**src/rtl/fifo_ctrl_pkg.sv**
```systemverilog
// Shared constants and FSM state encoding for the character FIFO sequencer.
// Latency: n/a. Backpressure: n/a.
package fifo_ctrl_pkg;
  localparam int DATA_W = 4;
  localparam int DEPTH  = 256;
  localparam int CNT_W  = 9;

  localparam logic [CNT_W-1:0] CNT_FULL = CNT_W'(DEPTH);

  typedef enum logic [1:0] {
    IDLE    = 2'd0,
    READ    = 2'd1,
    LOAD    = 2'd2,
    PRESENT = 2'd3
  } state_t;
endpackage

```
**src/rtl/fifo_occ_counter.sv**
```systemverilog
// Up/down occupancy counter (0..DEPTH) with synchronous clear.
// Latency: count updates on the edge after inc/dec/clr. Backpressure: none.
module fifo_occ_counter
  import fifo_ctrl_pkg::*;
(
  input  logic             clk,
  input  logic             rst,
  input  logic             inc,
  input  logic             dec,
  input  logic             clr,
  output logic [CNT_W-1:0] count
);

  logic [CNT_W-1:0] count_q, count_d;

  always_comb begin
    count_d = count_q;
    if (clr) begin
      count_d = '0;
    end else if (inc && (count_q != CNT_FULL)) begin
      count_d = count_q + 1'b1;
    end else if (dec && (count_q != '0)) begin
      count_d = count_q - 1'b1;
    end
  end

  always_ff @(posedge clk or negedge rst) begin
    if (!rst) begin
      count_q <= '0;
    end else begin
      count_q <= count_d;
    end
  end

  assign count = count_q;

  a_no_inc_and_dec: assert property (@(posedge clk) disable iff (!rst) !(inc && dec));

endmodule

```
**src/rtl/fifo_ctrl.sv**
```systemverilog
// Keypad/backspace arbiter and drain sequencer for the 256-entry character FIFO; optional flush via FIFO_CTRL_FLUSH_EN.
// Latency: send at edge N gives out_valid from edge N+3; one character per 3 cycles when out_ready is held.
// Backpressure: PRESENT holds out_data until out_ready; key_ready drops when full or draining.
module fifo_ctrl
  import fifo_ctrl_pkg::*;
(
  input  logic              clk,
  input  logic              rst,
  input  logic              key_valid,
  input  logic [DATA_W-1:0] key_data,
  output logic              key_ready,
  input  logic              del_req,
  input  logic              send_req,
  output logic              out_valid,
  output logic [DATA_W-1:0] out_data,
  output logic              out_last,
  input  logic              out_ready,
  output logic              busy,
  output logic [CNT_W-1:0]  count,
  output logic              fifo_we,
  output logic [DATA_W-1:0] fifo_din,
  output logic              fifo_del,
  output logic              fifo_re,
`ifdef FIFO_CTRL_FLUSH_EN
  input  logic              flush_req,
  output logic              fifo_clr,
`endif
  input  logic [DATA_W-1:0] fifo_dout
);

  state_t            state_q, state_d;
  logic [DATA_W-1:0] out_data_q, out_data_d;
  logic              cnt_inc, cnt_dec, cnt_clr;
  logic              empty;

  fifo_occ_counter u_occ (
    .clk   (clk),
    .rst   (rst),
    .inc   (cnt_inc),
    .dec   (cnt_dec),
    .clr   (cnt_clr),
    .count (count)
  );

  assign empty = (count == '0);

  // Strobes are gated by rst so every output reads 0 while reset is held.
  always_comb begin
    state_d    = state_q;
    out_data_d = out_data_q;
    key_ready  = 1'b0;
    fifo_we    = 1'b0;
    fifo_del   = 1'b0;
    fifo_re    = 1'b0;
    out_valid  = 1'b0;
    out_last   = 1'b0;
    cnt_inc    = 1'b0;
    cnt_dec    = 1'b0;
    cnt_clr    = 1'b0;
`ifdef FIFO_CTRL_FLUSH_EN
    fifo_clr   = 1'b0;
`endif
    if (rst) begin
      case (state_q)
        IDLE: begin
`ifdef FIFO_CTRL_FLUSH_EN
          if (flush_req) begin
            fifo_clr = 1'b1;
            cnt_clr  = 1'b1;
          end else
`endif
          if (send_req && !empty) begin
            state_d = READ;
          end else if (del_req && !empty) begin
            fifo_del = 1'b1;
            cnt_dec  = 1'b1;
          end else begin
            key_ready = (count != CNT_FULL);
            if (key_valid && key_ready) begin
              fifo_we = 1'b1;
              cnt_inc = 1'b1;
            end
          end
        end
        READ: begin
          fifo_re = 1'b1;
          cnt_dec = 1'b1;
          state_d = LOAD;
        end
        LOAD: begin
          out_data_d = fifo_dout;
          state_d    = PRESENT;
        end
        PRESENT: begin
          out_valid = 1'b1;
          out_last  = empty;
          if (out_ready) begin
            state_d = empty ? IDLE : READ;
          end
        end
        default: state_d = IDLE;
      endcase
    end
  end

  always_ff @(posedge clk or negedge rst) begin
    if (!rst) begin
      state_q    <= IDLE;
      out_data_q <= '0;
    end else begin
      state_q    <= state_d;
      out_data_q <= out_data_d;
    end
  end

  assign fifo_din = fifo_we ? key_data : '0;
  assign out_data = out_data_q;
  assign busy     = (state_q != IDLE);

endmodule

```
**config.mk**
```make
export PLATFORM = ihp-sg13g2
export DESIGN_NAME = fifo_ctrl
export DESIGN_NICKNAME = d
export VERILOG_FILES = /design/src/rtl/fifo_ctrl_pkg.sv /design/src/rtl/fifo_occ_counter.sv /design/src/rtl/fifo_ctrl.sv
export SDC_FILE = /design/constraint.sdc
export NUM_CORES = 1
export LEC_CHECK = 0
export BUFFER_PORTS_ARGS = -buffer_cell sg13g2_buf_2
export CELL_PAD_IN_SITES_DETAIL_PLACEMENT = 0
export CELL_PAD_IN_SITES_GLOBAL_PLACEMENT = 2
export CORE_MARGIN = 30
export CORE_UTILIZATION = 34
export DETAILED_ROUTE_END_ITERATION = 8
export PLACE_DENSITY = 0.83
export RECOVER_POWER = 25
export REMOVE_ABC_BUFFERS = 1
export SLEW_MARGIN = 20
export SYNTH_ARGS = -nofsm -noshare
export SYNTH_HDL_FRONTEND = slang
export SYNTH_SLANG_ARGS = --single-unit
```
**constraint.sdc**
```tcl
create_clock -name clk -period 3.8 [get_ports clk]
set_clock_uncertainty 0.15 [all_clocks]
set_input_delay 0.76 -clock clk [delete_from_list [all_inputs] [get_ports clk]]
set_output_delay 0.76 -clock clk [all_outputs]
set_load 0.1 [all_outputs]
```
After elaboration in Yosys (flattened, before gate mapping)
Index checks and enable logic that the tools add are counted.
{ "classes": {"muxes": 28, "eq_ne": 6, "add_sub_neg": 2, "reduce_logical": 13} }
{ "ops": {"columns": ["cell", "count"], "rows": [
  ["1-bit two-way mux", 21],
  ["9-bit two-way mux", 2],
  ["9-bit by 1-bit adder with 9-bit output (second input constant)", 1],
  ["9-bit zero test", 1],
  ["9-bit != test (second input constant)", 1],
  ["9-bit nonzero test", 1],
  ["9-bit by 1-bit subtractor with 9-bit output (second input constant)", 1],
  ["2-bit one-hot mux with 4 select lines", 1],
  ["1-bit logical AND", 5],
  ["2-bit equality test (second input constant)", 2],
  ["2-bit two-way mux", 2],
  ["4-bit two-way mux", 1],
  ["2-bit != test (second input constant)", 2],
  ["2-bit nonzero test", 2],
  ["3-bit AND reduction", 1],
  ["2-bit by 1-bit equality test with 1-bit output (second input constant)", 1],
  ["2-bit zero test", 1],
  ["1-bit one-hot mux with 2 select lines", 1],
  ["2-bit AND reduction", 1],
  ["1-bit zero test", 1]
]} }
{ "totals": {"elab_cells": 52, "input_bits": 14, "out_inout_bits": 24, "reg_bits": 15} }

Longest topological paths before layout
Gate-level depths: netlist of run 1.
{ "depth": {"ltp_word": 10, "ltp_mapped": 6, "mapped_depth_nobuf": 5} }

Cells and area by module
Synthesis of run 1 repeated with hierarchy kept, for this count alone.
{ "unflattened": {"hier_cells": 164, "hier_area_um2": 2280.6} }
{ "modules_own_cells": {"columns": ["mod", "cells_each", "area_each_um2", "seq_area_each_um2", "instances"], "rows": [
  ["fifo_occ_counter", 117, 1540.3, 440.9, 1],
  ["fifo_ctrl", 47, 740.3, 293.9, 1]
]} }

Least setup slack after synthesis of run 1
No wires, ideal clock.
{ "synth_timing": {"path_kind": "input -> output", "start": "input rst", "end": "output fifo_din[0]", "t_required_ps": 2890, "path_buffers": 0, "path_slack_ps": 1028, "path_stages": 4, "arrival_time_ps": 1862, "path_cell_list": "nor2b_1 -> nand3b_1 -> a21oi_2 -> and2_1"} }
{ "synth_via": {"elab_chain_len": 2} }
{ "synth_lines": {"columns": ["element", "line", "text"], "rows": [
  ["from (decl)", "fifo_ctrl.sv:8", "input logic rst,"],
  ["1-bit two-way mux", "fifo_ctrl.sv:63", "if (rst) begin"],
  ["named net fifo_we", "fifo_ctrl.sv:20", "output logic fifo_we,"],
  ["4-bit two-way mux", "fifo_ctrl.sv:116", "assign fifo_din = fifo_we ? key_data : '0;"],
  ["to (decl)", "fifo_ctrl.sv:21", "output logic [DATA_W-1:0] fifo_din,"]
]} }
The timed path passes the listed nets, and every way through them passes these cells.

Worst setup path after layout of run 1
{ "layout_timing": {"start": "input rst", "end": "output fifo_din[2]"} }
{ "layout_via": {"elab_chain_len": 2} }
{ "layout_lines": {"columns": ["element", "line"], "rows": [
  ["1-bit two-way mux", "fifo_ctrl.sv:63"],
  ["4-bit two-way mux", "fifo_ctrl.sv:116"]
]} }
No other way between the ends.

==> impl_table.tex, run 1 <==
\begin{tabular}{lr}
\hline
Metric & Value \\
\hline
\multicolumn{2}{l}{\textbf{Placement}} \\
Port bufs & 37 \\
Placed inst area & 0.00200 mm2 \\
Last weighted congestion value of the routability-driven placer & 0.544 \\
Post-DP HPWL & approximately 3.3 mm \\
\multicolumn{2}{l}{\textbf{Synthesis}} \\
Post-synthesis average cell area & 17.1 um2 \\
Sequential fraction of the synthesis area & 44.2\% \\
Largest cells by area after synthesis & sg13g2\_dfrbpq\_1, sg13g2\_mux2\_1, sg13g2\_xnor2\_1 \\
Number of synthesized register bits & 15 \\
Cell taking the most area after synthesis & sg13g2\_dfrbpq\_1 \\
Most common library cells after synthesis & sg13g2\_dfrbpq\_1, sg13g2\_and2\_1, sg13g2\_mux2\_1, sg13g2\_nor2\_1 \\
Most instantiated flip-flop cell in the synthesis netlist & sg13g2\_dfrbpq\_1 \\
Synthesis warning total & 1 \\
Area of the mapped netlist & 0.00166 mm2 \\
Share of the synthesized area in the top cell type & between 40 and 50\% \\
Count of distinct cell types in the synthesized netlist & 25 \\
Library cell with the highest instance count after synthesis & sg13g2\_dfrbpq\_1 \\
Cell count after synthesis & 97 \\
\multicolumn{2}{l}{\textbf{STA}} \\
Worst-Margin Slew & 0.427 ns \\
Post-Route Setup TNS & 0 ns \\
Final Hold Viols & 0 \\
Max-fanout violation count & 0 \\
Number of slew-limit violations in the final report & 0 \\
Tightest slew margin relative to the limit & 83.0\% \\
Final setup violation count & 0 \\
Final min period & 2.49 ns \\
Setup repair after global routing missed its margin & false \\
Post-route fraction of the period consumed by the critical path & 65.7\% \\
Top achievable clock speed & 401 MHz \\
\multicolumn{2}{l}{\textbf{Clock tree}} \\
Register clock-pin slew on the reported worst setup and hold paths & approximately 0.030 ns \\
Buffer cell driving the clock tree root & sg13g2\_buf\_4 \\
Maximum buffer depth of the clock tree & 2 \\
Number of buffers created by CTS & 5 \\
Hold-fix buffer count after cts & 0 \\
Clock tree from TritonCTS & built \\
Clock network latency to the later pin of the worst-skew pair & 0.19 ns \\
Post-CTS sizing & 0 \\
CTS sink count & 15 \\
Deepest level of the CTS H-tree & 2 \\
Number of buffers inserted to repair setup after CTS & 0 \\
\multicolumn{2}{l}{\textbf{Global routing}} \\
Maximum number of pins on one net before global-route repair & 9 \\
GRT Metal4 Usage & 0\% \\
Antenna violations before repair & 0 \\
Metal2 GRT Util & 8.78\% \\
Via count of the first global-routing pass & 865 \\
Wire length of the first global-routing pass & 6.18 mm \\
Leftover overflow at the end of global routing & 0 \\
Fraction of Metal3 tracks used by global routing & 5.34\% \\
Layer with the highest usage & Metal2 \\
GRT Util Overall & 3.43\% \\
\multicolumn{2}{l}{\textbf{Flow run}} \\
Maxcap violations & 0 \\
\multicolumn{2}{l}{\textbf{Setup path}} \\
Kind of capture point of the worst setup path & primary output \\
Arrival time reported for the critical path endpoint & 1.58 ns \\
Worst Path Required & 2.89 ns \\
Worst Setup Path Type & input pin to primary output \\
Worst setup slack for register-to-register paths & between 2 and 2.5 ns \\
Worst reg2reg path endpoint & state\_q[0]\$\_DFFE\_PN0P\_ \\
Logic depth of the worst register-to-register path & 5 \\
Category of the worst setup path launch point & input pin \\
Crit path launch & rst \\
Worst R2R Start & u\_occ.count[5]\$\_DFFE\_PN0P\_ \\
Worst setup path end & fifo\_din[2] \\
CP max FO & 6 \\
\multicolumn{2}{l}{\textbf{Detailed routing}} \\
Routed Metal2 length & 2.29 mm \\
Metal3 layer wire length in the routed design & 1.76 mm \\
Routed wire length on Metal4 & roughly 15 um \\
Number of search-and-repair iterations in the first detailed-routing pass & 4 \\
DRC violations left & 0 \\
Overall via count from detail\_route & 801 \\
Total wire length after detailed routing & 4.07 mm \\
Number of design-rule violations left by the first detailed-router iteration & 49 \\
Via density & 5.60 \\
Post-route antenna net violation count & 0 \\
Drt wl/cell & 28.4 um \\
\multicolumn{2}{l}{\textbf{Floorplanning}} \\
Starting density of the core & 35.1\% \\
Row count & 18 \\
Die Y & approximately 130 um \\
Die W & 130 um \\
Num tapcells & 0 \\
CORE AREA & 0.00474 mm2 \\
Number of top-level pins & 38 \\
Die Footprint & 0.0169 mm2 \\
\multicolumn{2}{l}{\textbf{Final layout}} \\
Post-layout utilization of the core & 43.8\% \\
Share of post-route cells with drive strength above 1 & around 29\% \\
Number of diodes & 0 \\
Post-layout nets & 158 \\
Layout Cell Area excl Fill & just over 0.002 mm2 \\
P\&R area growth vs syn & 24.8\% \\
\multicolumn{2}{l}{\textbf{Power}} \\
Power per cell area & 416 mW/mm2 \\
Static leakage & 172 nW \\
Worst vdd rail ir drop & 2790 uV \\
Design Power & 0.863 mW \\
\multicolumn{2}{l}{\textbf{Status}} \\
Result of the run & finished, final reports clean \\
\multicolumn{2}{l}{\textbf{Hold path}} \\
Type of the most critical hold path & flop to flop \\
\hline
\end{tabular}
through the flow:
stage	instances	setup WS [ns]	hold slack, ns
floorplan	95	1.03	0.168
global placement	137	1.32	0.160
detailed placement	137	1.30	0.161
CTS	143	1.30	0.170
global route	143	1.23	0.180
finish	143	1.31	0.168
power breakdown:
group | switching [mW] | internal (mW)
combinational | 0.316 | 0.0980
clock | 0.0385 | 0.0489
sequential | 0.0560 | 0.305
state kept, by name, indices dropped and copies added (netlist names):
signal / cells
out_data: 4
u_occ.count: 9
state_q: 2
worst max-delay path, stage by stage:
cell and delay [ns]:
sg13g2_buf_1 0.07, sg13g2_nor2b_1 0.16, sg13g2_nand3b_1 0.13, sg13g2_a21oi_2 0.13
sg13g2_and2_1 0.12, sg13g2_buf_2 0.22
per-layer routing:
metal	vias up	share of wire, %
Metal3	5	43
Metal5	-	0
Metal2	346	56
Metal1	450	-
Metal4	0	0.37
cells by family (layout without fill, tap and decap cells):
family / after synthesis / count (layout) / share of synthesized area (%)
simple gates: 50 / 50 / 31.3
flops: 15 / 15 / 44.2
xor+xnor: 7 / 7 / 6.11
buf+inv: 5 / 51 / 2.73
compound gates: 13 / 13 / 7.97
mux: 7 / 7 / 7.64
cell usage in the layout (no fill, tap or decap), drive strengths merged, types with 5 or more instances in the layout:
cell type / count
mux2: 7
xnor2: 6
nor4: 6
nor3: 6
buf: 47
nor2b: 5
and3: 5
and2: 9
nor2: 7
dfrbpq: 15
a21oi: 7
how the worst min path moves through the flow:
stage	slack (ns)	endpoint	from	depth (start not counted)
after detailed placement	0.16	out_data[2]$_DFFE_PN0P_	out_data[2]$_DFFE_PN0P_	1
after global routing	0.18	out_data[2]$_DFFE_PN0P_	out_data[2]$_DFFE_PN0P_	1
after global placement	0.16	out_data[3]$_DFFE_PN0P_	out_data[3]$_DFFE_PN0P_	1
after CTS	0.17	out_data[2]$_DFFE_PN0P_	out_data[2]$_DFFE_PN0P_	1
final	0.17	out_data[2]$_DFFE_PN0P_	out_data[2]$_DFFE_PN0P_	1
after floorplan	0.17	state_q[1]$_DFFE_PN0P_	state_q[1]$_DFFE_PN0P_	2
area by class of cell:
type	instances	area [um2]
Timing Repair Buffer	42	363
Clock buffer	5	72.6
Sequential cell	15	735
Multi-Input combinational cell	77	882
Clock inverter	1	5.44
Inverter	3	16.3
Fill cell	314	2660
Power figures use the tool's default switching activity.
==> run 2, diff against run 1 <==
--- a/config.mk
+++ b/config.mk
@@ -9,9 +9,9 @@
 export CELL_PAD_IN_SITES_DETAIL_PLACEMENT = 0
 export CELL_PAD_IN_SITES_GLOBAL_PLACEMENT = 2
 export CORE_MARGIN = 30
-export CORE_UTILIZATION = 34
+export CORE_UTILIZATION = 31
 export DETAILED_ROUTE_END_ITERATION = 8
-export PLACE_DENSITY = 0.83
+export PLACE_DENSITY = 0.76
 export RECOVER_POWER = 25
 export REMOVE_ABC_BUFFERS = 1
 export SLEW_MARGIN = 20
==> constraint.sdc (replaced) <==
create_clock -name clk -period 2.4 [get_ports clk]
set_clock_uncertainty 0.15 [all_clocks]
set_input_delay 0.48 -clock clk [delete_from_list [all_inputs] [get_ports clk]]
set_output_delay 0.48 -clock clk [all_outputs]
set_load 0.1 [all_outputs]
==> run 2 against run 1 <==
  * Utilization is 0.63 points higher
  * Flip-flop and latch count did not move
  * Die area increased by 5.2%
  * Wire length is 0.44% lower
  * Register-to-register slack got worse by 1.4 ns
  * Non-clock buffer count decreased by 1
  * Cell count shrank 0.70%
  * Sequential power increased by 58%
  * Critical endpoint is now fifo_din[1]
  * Largest cell class unchanged
  * Largest power group unchanged
==> impl_table.tex, run 2 (same netlist as run 1, synthesis figures left out) <==
\begin{tabular}{lr}
\hline
Metric & Value \\
\hline
\multicolumn{2}{l}{\textbf{Setup path}} \\
Arrival time reported for the critical path endpoint & 1.50 ns (was 1.58 ns) \\
Worst Setup Path Type & flop to primary output (was input pin to primary output) \\
Kind of capture point of the worst setup path & primary output (unchanged) \\
Worst Path Required & 1.77 ns (was 2.89 ns) \\
Category of the worst setup path launch point & flop (was input pin) \\
Crit path launch & u\_occ.count[5]\$\_DFFE\_PN0P\_ (was rst) \\
Worst R2R Start & u\_occ.count[5]\$\_DFFE\_PN0P\_ (unchanged) \\
CP max FO & 8 (was 6) \\
\multicolumn{2}{l}{\textbf{Final layout}} \\
Post-layout nets & 157 (was 158) \\
Leading cell type in the layout, fill and taps excluded & sg13g2\_buf\_2 (unchanged) \\
Number of diodes & 0 (unchanged) \\
P\&R area growth vs syn & 40.1\% (was 24.8\%) \\
Layout Cell Area excl Fill & 0.00233 mm2 (was 0.00207 mm2) \\
Area taken by flip-flops and latches & 735 um2 (unchanged) \\
Number of flip-flops in the largest register & 9 (unchanged) \\
Share of post-route cells with drive strength above 1 & 32.4\% (was 29.4\%) \\
Area of the multi-input gates & 882 um2 (unchanged) \\
Most frequent cells in the layout & sg13g2\_buf\_2, sg13g2\_dfrbpq\_1, sg13g2\_and2\_1 (was sg13g2\_buf\_2, sg13g2\_dfrbpq\_1, sg13g2\_buf\_1) \\
FILL cells & 327 (was 314) \\
\multicolumn{2}{l}{\textbf{Detailed routing}} \\
Via density & 5.82 (was 5.60) \\
Overall via count from detail\_route & 827 (was 801) \\
Number of design-rule violations left by the first detailed-router iteration & 36 (was 49) \\
DRC violations left & 0 (unchanged) \\
Total wire length after detailed routing & 4.05 mm (was 4.07 mm) \\
Post-route antenna net violation count & 0 (unchanged) \\
Drt wl/cell & 28.5 um (was 28.4 um) \\
Number of search-and-repair iterations in the first detailed-routing pass & 3 (was 4) \\
\multicolumn{2}{l}{\textbf{Clock tree}} \\
Hold-fix buffer count after cts & 0 (unchanged) \\
Register clock-pin slew on the reported worst setup and hold paths & 0.03 ns (about the same) \\
Clock network latency to the later pin of the worst-skew pair & 0.18 ns (was 0.19 ns) \\
Buffer cell driving the clock tree root & sg13g2\_buf\_4 (unchanged) \\
Post-CTS sizing & 0 (unchanged) \\
Maximum buffer depth of the clock tree & 2 (unchanged) \\
Number of buffers created by CTS & 5 (unchanged) \\
Number of buffers inserted to repair setup after CTS & 0 (unchanged) \\
Clock tree from TritonCTS & built (unchanged) \\
Deepest level of the CTS H-tree & 2 (unchanged) \\
CTS sink count & 15 (unchanged) \\
\multicolumn{2}{l}{\textbf{Placement}} \\
Post-DP HPWL & 3.39 mm (was 3.30 mm) \\
Last weighted congestion value of the routability-driven placer & 0.556 (was 0.544) \\
Worst slack at placement & 0.379 ns (was 1.30 ns) \\
Placed inst area & 0.00225 mm2 (was 0.00200 mm2) \\
Port bufs & 37 (unchanged) \\
\multicolumn{2}{l}{\textbf{Floorplanning}} \\
Starting density of the core & 31.7\% (was 35.1\%) \\
Number of top-level pins & 38 (unchanged) \\
Die W & 133 um (was 130 um) \\
CORE AREA & 0.00524 mm2 (was 0.00474 mm2) \\
Die Footprint & 0.0177 mm2 (was 0.0169 mm2) \\
Num tapcells & 0 (unchanged) \\
Die Y & 133 um (was 130 um) \\
Row count & 19 (was 18) \\
\multicolumn{2}{l}{\textbf{Power}} \\
Net switching power & 0.651 mW (was 0.411 mW) \\
Static leakage & 200 nW (was 172 nW) \\
Fraction of power consumed by combinational cells & 48.9\% (was 48.0\%) \\
Design Power & 1.38 mW (was 0.863 mW) \\
Sequential group share of total power & 41.2\% (was 41.9\%) \\
Clock network fraction of design power & 9.9\% (was 10.1\%) \\
Power per cell area & 594 mW/mm2 (was 416 mW/mm2) \\
Worst vdd rail ir drop & 2720 uV (was 2790 uV) \\
Switching part of the total power & 47.0\% (was 47.6\%) \\
Cell-internal power & 0.732 mW (was 0.452 mW) \\
\multicolumn{2}{l}{\textbf{Global routing}} \\
Via count of the first global-routing pass & 885 (was 865) \\
Antenna violations before repair & 0 (unchanged) \\
Fraction of Metal3 tracks used by global routing & 5.35\% (was 5.34\%) \\
Maximum number of pins on one net before global-route repair & 9 (unchanged) \\
Wire length of the first global-routing pass & 6.12 mm (was 6.18 mm) \\
Layer with the highest usage & Metal2 (unchanged) \\
GRT Util Overall & 3.28\% (was 3.43\%) \\
Leftover overflow at the end of global routing & 0 (unchanged) \\
Metal2 GRT Util & 8.04\% (was 8.78\%) \\
GRT Metal4 Usage & 0\% (unchanged) \\
\multicolumn{2}{l}{\textbf{Status}} \\
Result of the run & finished, final reports clean (unchanged) \\
\multicolumn{2}{l}{\textbf{STA}} \\
Final Hold Viols & 0 (unchanged) \\
Worst-case setup margin in the final layout & 0.275 ns (was 1.31 ns) \\
Post-route fraction of the period consumed by the critical path & 88.5\% \\
Top achievable clock speed & 471 MHz \\
Number of slew-limit violations in the final report & 0 (unchanged) \\
Final min period & roughly 2.1 ns \\
Final setup violation count & 0 (unchanged) \\
Tightest slew margin relative to the limit & 85.6\% (was 83.0\%) \\
Setup repair after global routing missed its margin & false (unchanged) \\
Worst-Margin Slew & 0.362 ns (was 0.427 ns) \\
Max-fanout violation count & 0 (unchanged) \\
Min Hold Slack & 0.171 ns (was 0.168 ns) \\
\multicolumn{2}{l}{\textbf{Hold path}} \\
Type of the most critical hold path & flop to flop (unchanged) \\
Worst Hold Launch & out\_data[3]\$\_DFFE\_PN0P\_ (was out\_data[2]\$\_DFFE\_PN0P\_) \\
\multicolumn{2}{l}{\textbf{Flow run}} \\
Maxcap violations & 0 (unchanged) \\
\hline
\end{tabular}
[run 2: power by group through the flow]
| stage | sequential [mW] | combinational, mW | clock, mW |
|---|---|---|---|
| 6_report | 0.570 | 0.676 | 0.137 |
| 5_1_grt | 0.584 | 0.712 | 0.156 |
| 4_1_cts | 0.572 | 0.684 | 0.144 |
| 3_5_place_dp | 0.576 | 0.682 | 0 |
| 3_3_place_gp | 0.574 | 0.683 | 0 |
| 2_1_floorplan | 0.869 | 0.219 | 0 |
[run 2: layer usage]
metal   wire length, um  up-vias
Metal3             1770        6
Metal4               41        0
Metal5                0        -
Metal1                -      447
Metal2             2240      374
[run 2: layout make-up]
class / instances / share of cell area [%]
clock buffer: 5 / 3.12
clock inverter: 1 / 0.234
inverter: 3 / 0.701
multi-input combinational: 77 / 37.9
sequential: 15 / 31.6
timing repair buffer: 41 / 26.5
[run 2: final timing paths]
kind | to | slack (ns) | cells past startpoint
worst max-delay path | fifo_din[1] | 0.27 | 5
worst min-delay path | out_data[3]$_DFFE_PN0P_ | 0.17 | 1
worst max register to register | u_occ.count[0]$_DFFE_PN0P_ | 0.95 | 5
worst min register to register | out_data[3]$_DFFE_PN0P_ | 0.17 | 1
max in group asynchronous | u_occ.count[5]$_DFFE_PN0P_ | 1.36 | 2
min in group asynchronous | out_data[0]$_DFFE_PN0P_ | 0.45 | 1
[run 2: metrics by stage]
stage | std cells | setup TNS, ns | utilization [%]
5_1_grt | 142 | 0 | 44.4
4_1_cts | 142 | 0 | 44.5
2_1_floorplan | 95 | -0.223 | -
3_5_place_dp | 136 | 0 | 43.0
3_3_place_gp | 136 | 0 | 43.0
6_report | 142 | 0 | 44.4
[run 2: critical path, cell delays in order (launching register included)]
cell and delay, ns:
sg13g2_dfrbpq_1 0.25, sg13g2_nor4_2 0.24, sg13g2_nand3_1 0.30, sg13g2_a21oi_2 0.22
sg13g2_and2_1 0.19, sg13g2_buf_16 0.11
==> run 3, diff against run 2 <==
--- a/config.mk
+++ b/config.mk
@@ -5,13 +5,14 @@
 export SDC_FILE = /design/constraint.sdc
 export NUM_CORES = 1
 export LEC_CHECK = 0
+export ABC_AREA = 1
 export BUFFER_PORTS_ARGS = -buffer_cell sg13g2_buf_2
 export CELL_PAD_IN_SITES_DETAIL_PLACEMENT = 0
 export CELL_PAD_IN_SITES_GLOBAL_PLACEMENT = 2
 export CORE_MARGIN = 30
 export CORE_UTILIZATION = 31
 export DETAILED_ROUTE_END_ITERATION = 8
-export PLACE_DENSITY = 0.76
+export PLACE_DENSITY = 0.78
 export RECOVER_POWER = 25
 export REMOVE_ABC_BUFFERS = 1
 export SLEW_MARGIN = 20
==> run 3 against run 2 <==
  * Fmax decreased by 5.6%
  * Wire length increased by 11%
  * Clock power increased by 4%
  * Via count increased by 20%
==> impl_table.tex, run 3 <==
\begin{tabular}{lr}
\hline
Metric & Value \\
\hline
\multicolumn{2}{l}{\textbf{Final layout}} \\
Share of post-route cells with drive strength above 1 & 30.0\% (was 32.4\%) \\
Number of standard cells in the layout, taps in and fillers out & 190 (was 142) \\
Layout Cell Area excl Fill & 0.00247 mm2 (was 0.00233 mm2) \\
Leading cell type in the layout, fill and taps excluded & sg13g2\_buf\_2 (unchanged) \\
Number of flip-flops in the largest register & 9 (unchanged) \\
Most frequent cells in the layout & sg13g2\_buf\_2, sg13g2\_inv\_1, sg13g2\_buf\_1 (was sg13g2\_buf\_2, sg13g2\_dfrbpq\_1, sg13g2\_and2\_1) \\
Post-layout utilization of the core & 42.5\% (was 44.4\%) \\
Number of diodes & 0 (unchanged) \\
P\&R area growth vs syn & 32.6\% (was 40.1\%) \\
Post-layout nets & 205 (was 157) \\
\multicolumn{2}{l}{\textbf{Detailed routing}} \\
Number of design-rule violations left by the first detailed-router iteration & 38 (was 36) \\
Via density & 5.24 (was 5.82) \\
DRC violations left & 0 (unchanged) \\
Overall via count from detail\_route & 995 (was 827) \\
Drt wl/cell & 23.7 um (was 28.5 um) \\
Post-route antenna net violation count & 0 (unchanged) \\
Total wire length after detailed routing & 4.51 mm (was 4.05 mm) \\
Number of search-and-repair iterations in the first detailed-routing pass & 4 (was 3) \\
\multicolumn{2}{l}{\textbf{Synthesis}} \\
Most common library cells after synthesis & sg13g2\_inv\_1, sg13g2\_dfrbpq\_1, sg13g2\_o21ai\_1, sg13g2\_nor2\_1 (was sg13g2\_dfrbpq\_1, sg13g2\_and2\_1, sg13g2\_mux2\_1, sg13g2\_nor2\_1) \\
Most instantiated flip-flop cell in the synthesis netlist & sg13g2\_dfrbpq\_1 (unchanged) \\
Sequential fraction of the synthesis area & 39.5\% (was 44.2\%) \\
Library cell with the highest instance count after synthesis & sg13g2\_inv\_1 (was sg13g2\_dfrbpq\_1) \\
Number of synthesized register bits & 15 (unchanged) \\
Cell count after synthesis & 135 (was 97) \\
Count of distinct cell types in the synthesized netlist & 21 (was 25) \\
Cell taking the most area after synthesis & sg13g2\_dfrbpq\_1 (unchanged) \\
Synthesis warning total & 1 (unchanged) \\
Area of the mapped netlist & 0.00186 mm2 (was 0.00166 mm2) \\
Share of the synthesized area in the top cell type & 39.5\% (was 44.2\%) \\
Post-synthesis average cell area & 13.8 um2 (was 17.1 um2) \\
Largest cells by area after synthesis & sg13g2\_dfrbpq\_1, sg13g2\_o21ai\_1, sg13g2\_inv\_1 (was sg13g2\_dfrbpq\_1, sg13g2\_mux2\_1, sg13g2\_xnor2\_1) \\
\multicolumn{2}{l}{\textbf{Power}} \\
Design Power & 1.64 mW (was 1.38 mW) \\
Power per cell area & 663 mW/mm2 (was 594 mW/mm2) \\
Worst vdd rail ir drop & 2490 uV (was 2720 uV) \\
Static leakage & 219 nW (was 200 nW) \\
\multicolumn{2}{l}{\textbf{Placement}} \\
Placed cells & 175 (was 136) \\
Last weighted congestion value of the routability-driven placer & 0.530 (was 0.556) \\
Port bufs & 37 (unchanged) \\
Placed inst area & 0.00233 mm2 (was 0.00225 mm2) \\
Post-DP HPWL & 3.65 mm (was 3.39 mm) \\
\multicolumn{2}{l}{\textbf{Flow run}} \\
Maxcap violations & 0 (unchanged) \\
\multicolumn{2}{l}{\textbf{Clock tree}} \\
Clock tree from TritonCTS & built (unchanged) \\
Deepest level of the CTS H-tree & 2 (unchanged) \\
Maximum buffer depth of the clock tree & 2 (unchanged) \\
CTS sink count & 15 (unchanged) \\
Number of buffers created by CTS & 5 (unchanged) \\
Register clock-pin slew on the reported worst setup and hold paths & 0.04 ns (was 0.03 ns) \\
Hold-fix buffer count after cts & 0 (unchanged) \\
Buffer cell driving the clock tree root & sg13g2\_buf\_4 (unchanged) \\
Clock network latency to the later pin of the worst-skew pair & 0.18 ns (about the same) \\
\multicolumn{2}{l}{\textbf{Global routing}} \\
Metal2 GRT Util & 8.35\% (was 8.04\%) \\
Maximum number of pins on one net before global-route repair & 9 (unchanged) \\
Antenna violations before repair & 0 (unchanged) \\
GRT Util Overall & 3.20\% (was 3.28\%) \\
Leftover overflow at the end of global routing & 0 (unchanged) \\
Wire length of the first global-routing pass & 6.55 mm (was 6.12 mm) \\
Via count of the first global-routing pass & 995 (was 885) \\
GRT Metal4 Usage & 0\% (unchanged) \\
Fraction of Metal3 tracks used by global routing & 4.85\% (was 5.35\%) \\
Layer with the highest usage & Metal2 (unchanged) \\
\multicolumn{2}{l}{\textbf{STA}} \\
Top achievable clock speed & 444 MHz (was 471 MHz) \\
Tightest slew margin relative to the limit & 82.8\% (was 85.6\%) \\
Post-Route Setup TNS & 0 ns (unchanged) \\
Final min period & 2.25 ns (was 2.13 ns) \\
Final Hold Viols & 0 (unchanged) \\
Final setup violation count & 0 (unchanged) \\
Post-route fraction of the period consumed by the critical path & 93.8\% (was 88.5\%) \\
Number of slew-limit violations in the final report & 0 (unchanged) \\
Max-fanout violation count & 0 (unchanged) \\
Worst-Margin Slew & 0.431 ns (was 0.362 ns) \\
\multicolumn{2}{l}{\textbf{Setup path}} \\
Arrival time reported for the critical path endpoint & 1.62 ns (was 1.50 ns) \\
CP max FO & 7 (was 8) \\
Kind of capture point of the worst setup path & primary output (unchanged) \\
Biggest cell delay along the critical path & 0.23 ns (was 0.30 ns) \\
Library cell appearing most often on the critical path & sg13g2\_nand2\_2 \\
Master of the slowest instance on the critical path & sg13g2\_dfrbpq\_1 (was sg13g2\_nand3\_1) \\
Worst Path Required & 1.77 ns (about the same) \\
Category of the worst setup path launch point & flop (unchanged) \\
Worst Setup Path Type & flop to primary output (unchanged) \\
Crit-path cells & nor2\_2, nand2\_2, nor2\_2, nand2\_2, nand2\_2, nand3\_1, nor3\_2, inv\_1, nor2b\_1, buf\_16 (was nor4\_2, nand3\_1, a21oi\_2, and2\_1, buf\_16) \\
\multicolumn{2}{l}{\textbf{Floorplanning}} \\
Starting density of the core & 32.1\% (was 31.7\%) \\
Die W & 137 um (was 133 um) \\
Num tapcells & 0 (unchanged) \\
Number of top-level pins & 38 (unchanged) \\
Die Y & 137 um (was 133 um) \\
CORE AREA & 0.00581 mm2 (was 0.00524 mm2) \\
Die Footprint & 0.0189 mm2 (was 0.0177 mm2) \\
Row count & 20 (was 19) \\
\multicolumn{2}{l}{\textbf{Hold path}} \\
Type of the most critical hold path & flop to flop (unchanged) \\
\multicolumn{2}{l}{\textbf{Status}} \\
Result of the run & finished, final reports clean (unchanged) \\
\hline
\end{tabular}
-- run 3: cell count changes after synthesis, sizes merged, moves of 4 or more --
cell   delta
nor4      -6
nor2     +12
o21ai    +12
nor3      -4
and3      -5
nand3     +8
inv      +17
nand2    +16
nor2b     +4
and2      -9
-- run 3: final timing paths --
kind | startpoint | depth (start not counted) | slack, ns | end
min in group asynchronous | rst | 2 | 0.59 | u_occ.count[4]$_DFFE_PN0P_
worst max-delay path | u_occ.count[0]$_DFFE_PN0P_ | 10 | 0.15 | fifo_din[3]
worst min register to register | u_occ.count[8]$_DFFE_PN0P_ | 2 | 0.15 | u_occ.count[8]$_DFFE_PN0P_
max in group asynchronous | rst | 4 | 1.04 | u_occ.count[7]$_DFFE_PN0P_
worst min-delay path | u_occ.count[8]$_DFFE_PN0P_ | 2 | 0.15 | u_occ.count[8]$_DFFE_PN0P_
worst max register to register | u_occ.count[0]$_DFFE_PN0P_ | 19 | 0.21 | u_occ.count[8]$_DFFE_PN0P_
-- run 3: worst max-delay path: cells and delay by family, from the launching register on --
family / cells / cell delay, ns
buffers and inverters: 2 / 0.31
flip-flops: 1 / 0.23
AND/OR/NAND/NOR: 8 / 0.91
-- run 3: power breakdown --
group / internal (mW) / switching (mW) / total (mW)
Sequential: 0.508 / 0.0698 / 0.578
Clock: 0.0776 / 0.0641 / 0.142
Combinational: 0.237 / 0.679 / 0.916
-- run 3: area by class of cell --
type	count	area [um2]
clock buffers	5	72.6
clock inverters	1	5.44
fillers	395	3340
inverters	20	109
multi-input cells	97	963
flip-flops and latches	15	735
repair buffers	52	582
-- run 3: what timing repair did --
action                                 4_1_cts  5_1_grt
resized for setup                            0        2
setup buffers                                0        9
endpoints found under the hold margin        0        0
setup endpoints to repair                    0        9
-- run 3: layer usage --
layer   vias to the layer above  wire length, um  part of all wire (%)
Metal5                        -                0                     0
Metal4                        0               59                   1.3
Metal3                       14             1880                    42
Metal2                      425             2580                    57
Metal1                      556                -                     -
-- run 3: cell families (layout without fill, tap and decap cells) --
group	after synthesis	after routing	synth area share, %
flip-flops	15	15	39.5
AND/OR/NAND/NOR	63	63	30.7
multiplexers	4	4	3.90
buffers and inverters	23	78	9.16
AO/OA/AOI/OAI	23	23	11.3
XOR/XNOR	7	7	5.46
-- run 3: metrics by stage --
| step | hold slack (ns) | setup WS, ns |
|---|---|---|
| final | 0.153 | 0.150 |
| after global routing | 0.178 | -0.0333 |
| after CTS | 0.157 | 0.0132 |
| after detailed placement | 0.145 | 0.186 |
| after global placement | 0.139 | 0.223 |
| after floorplan | 0.158 | -0.935 |
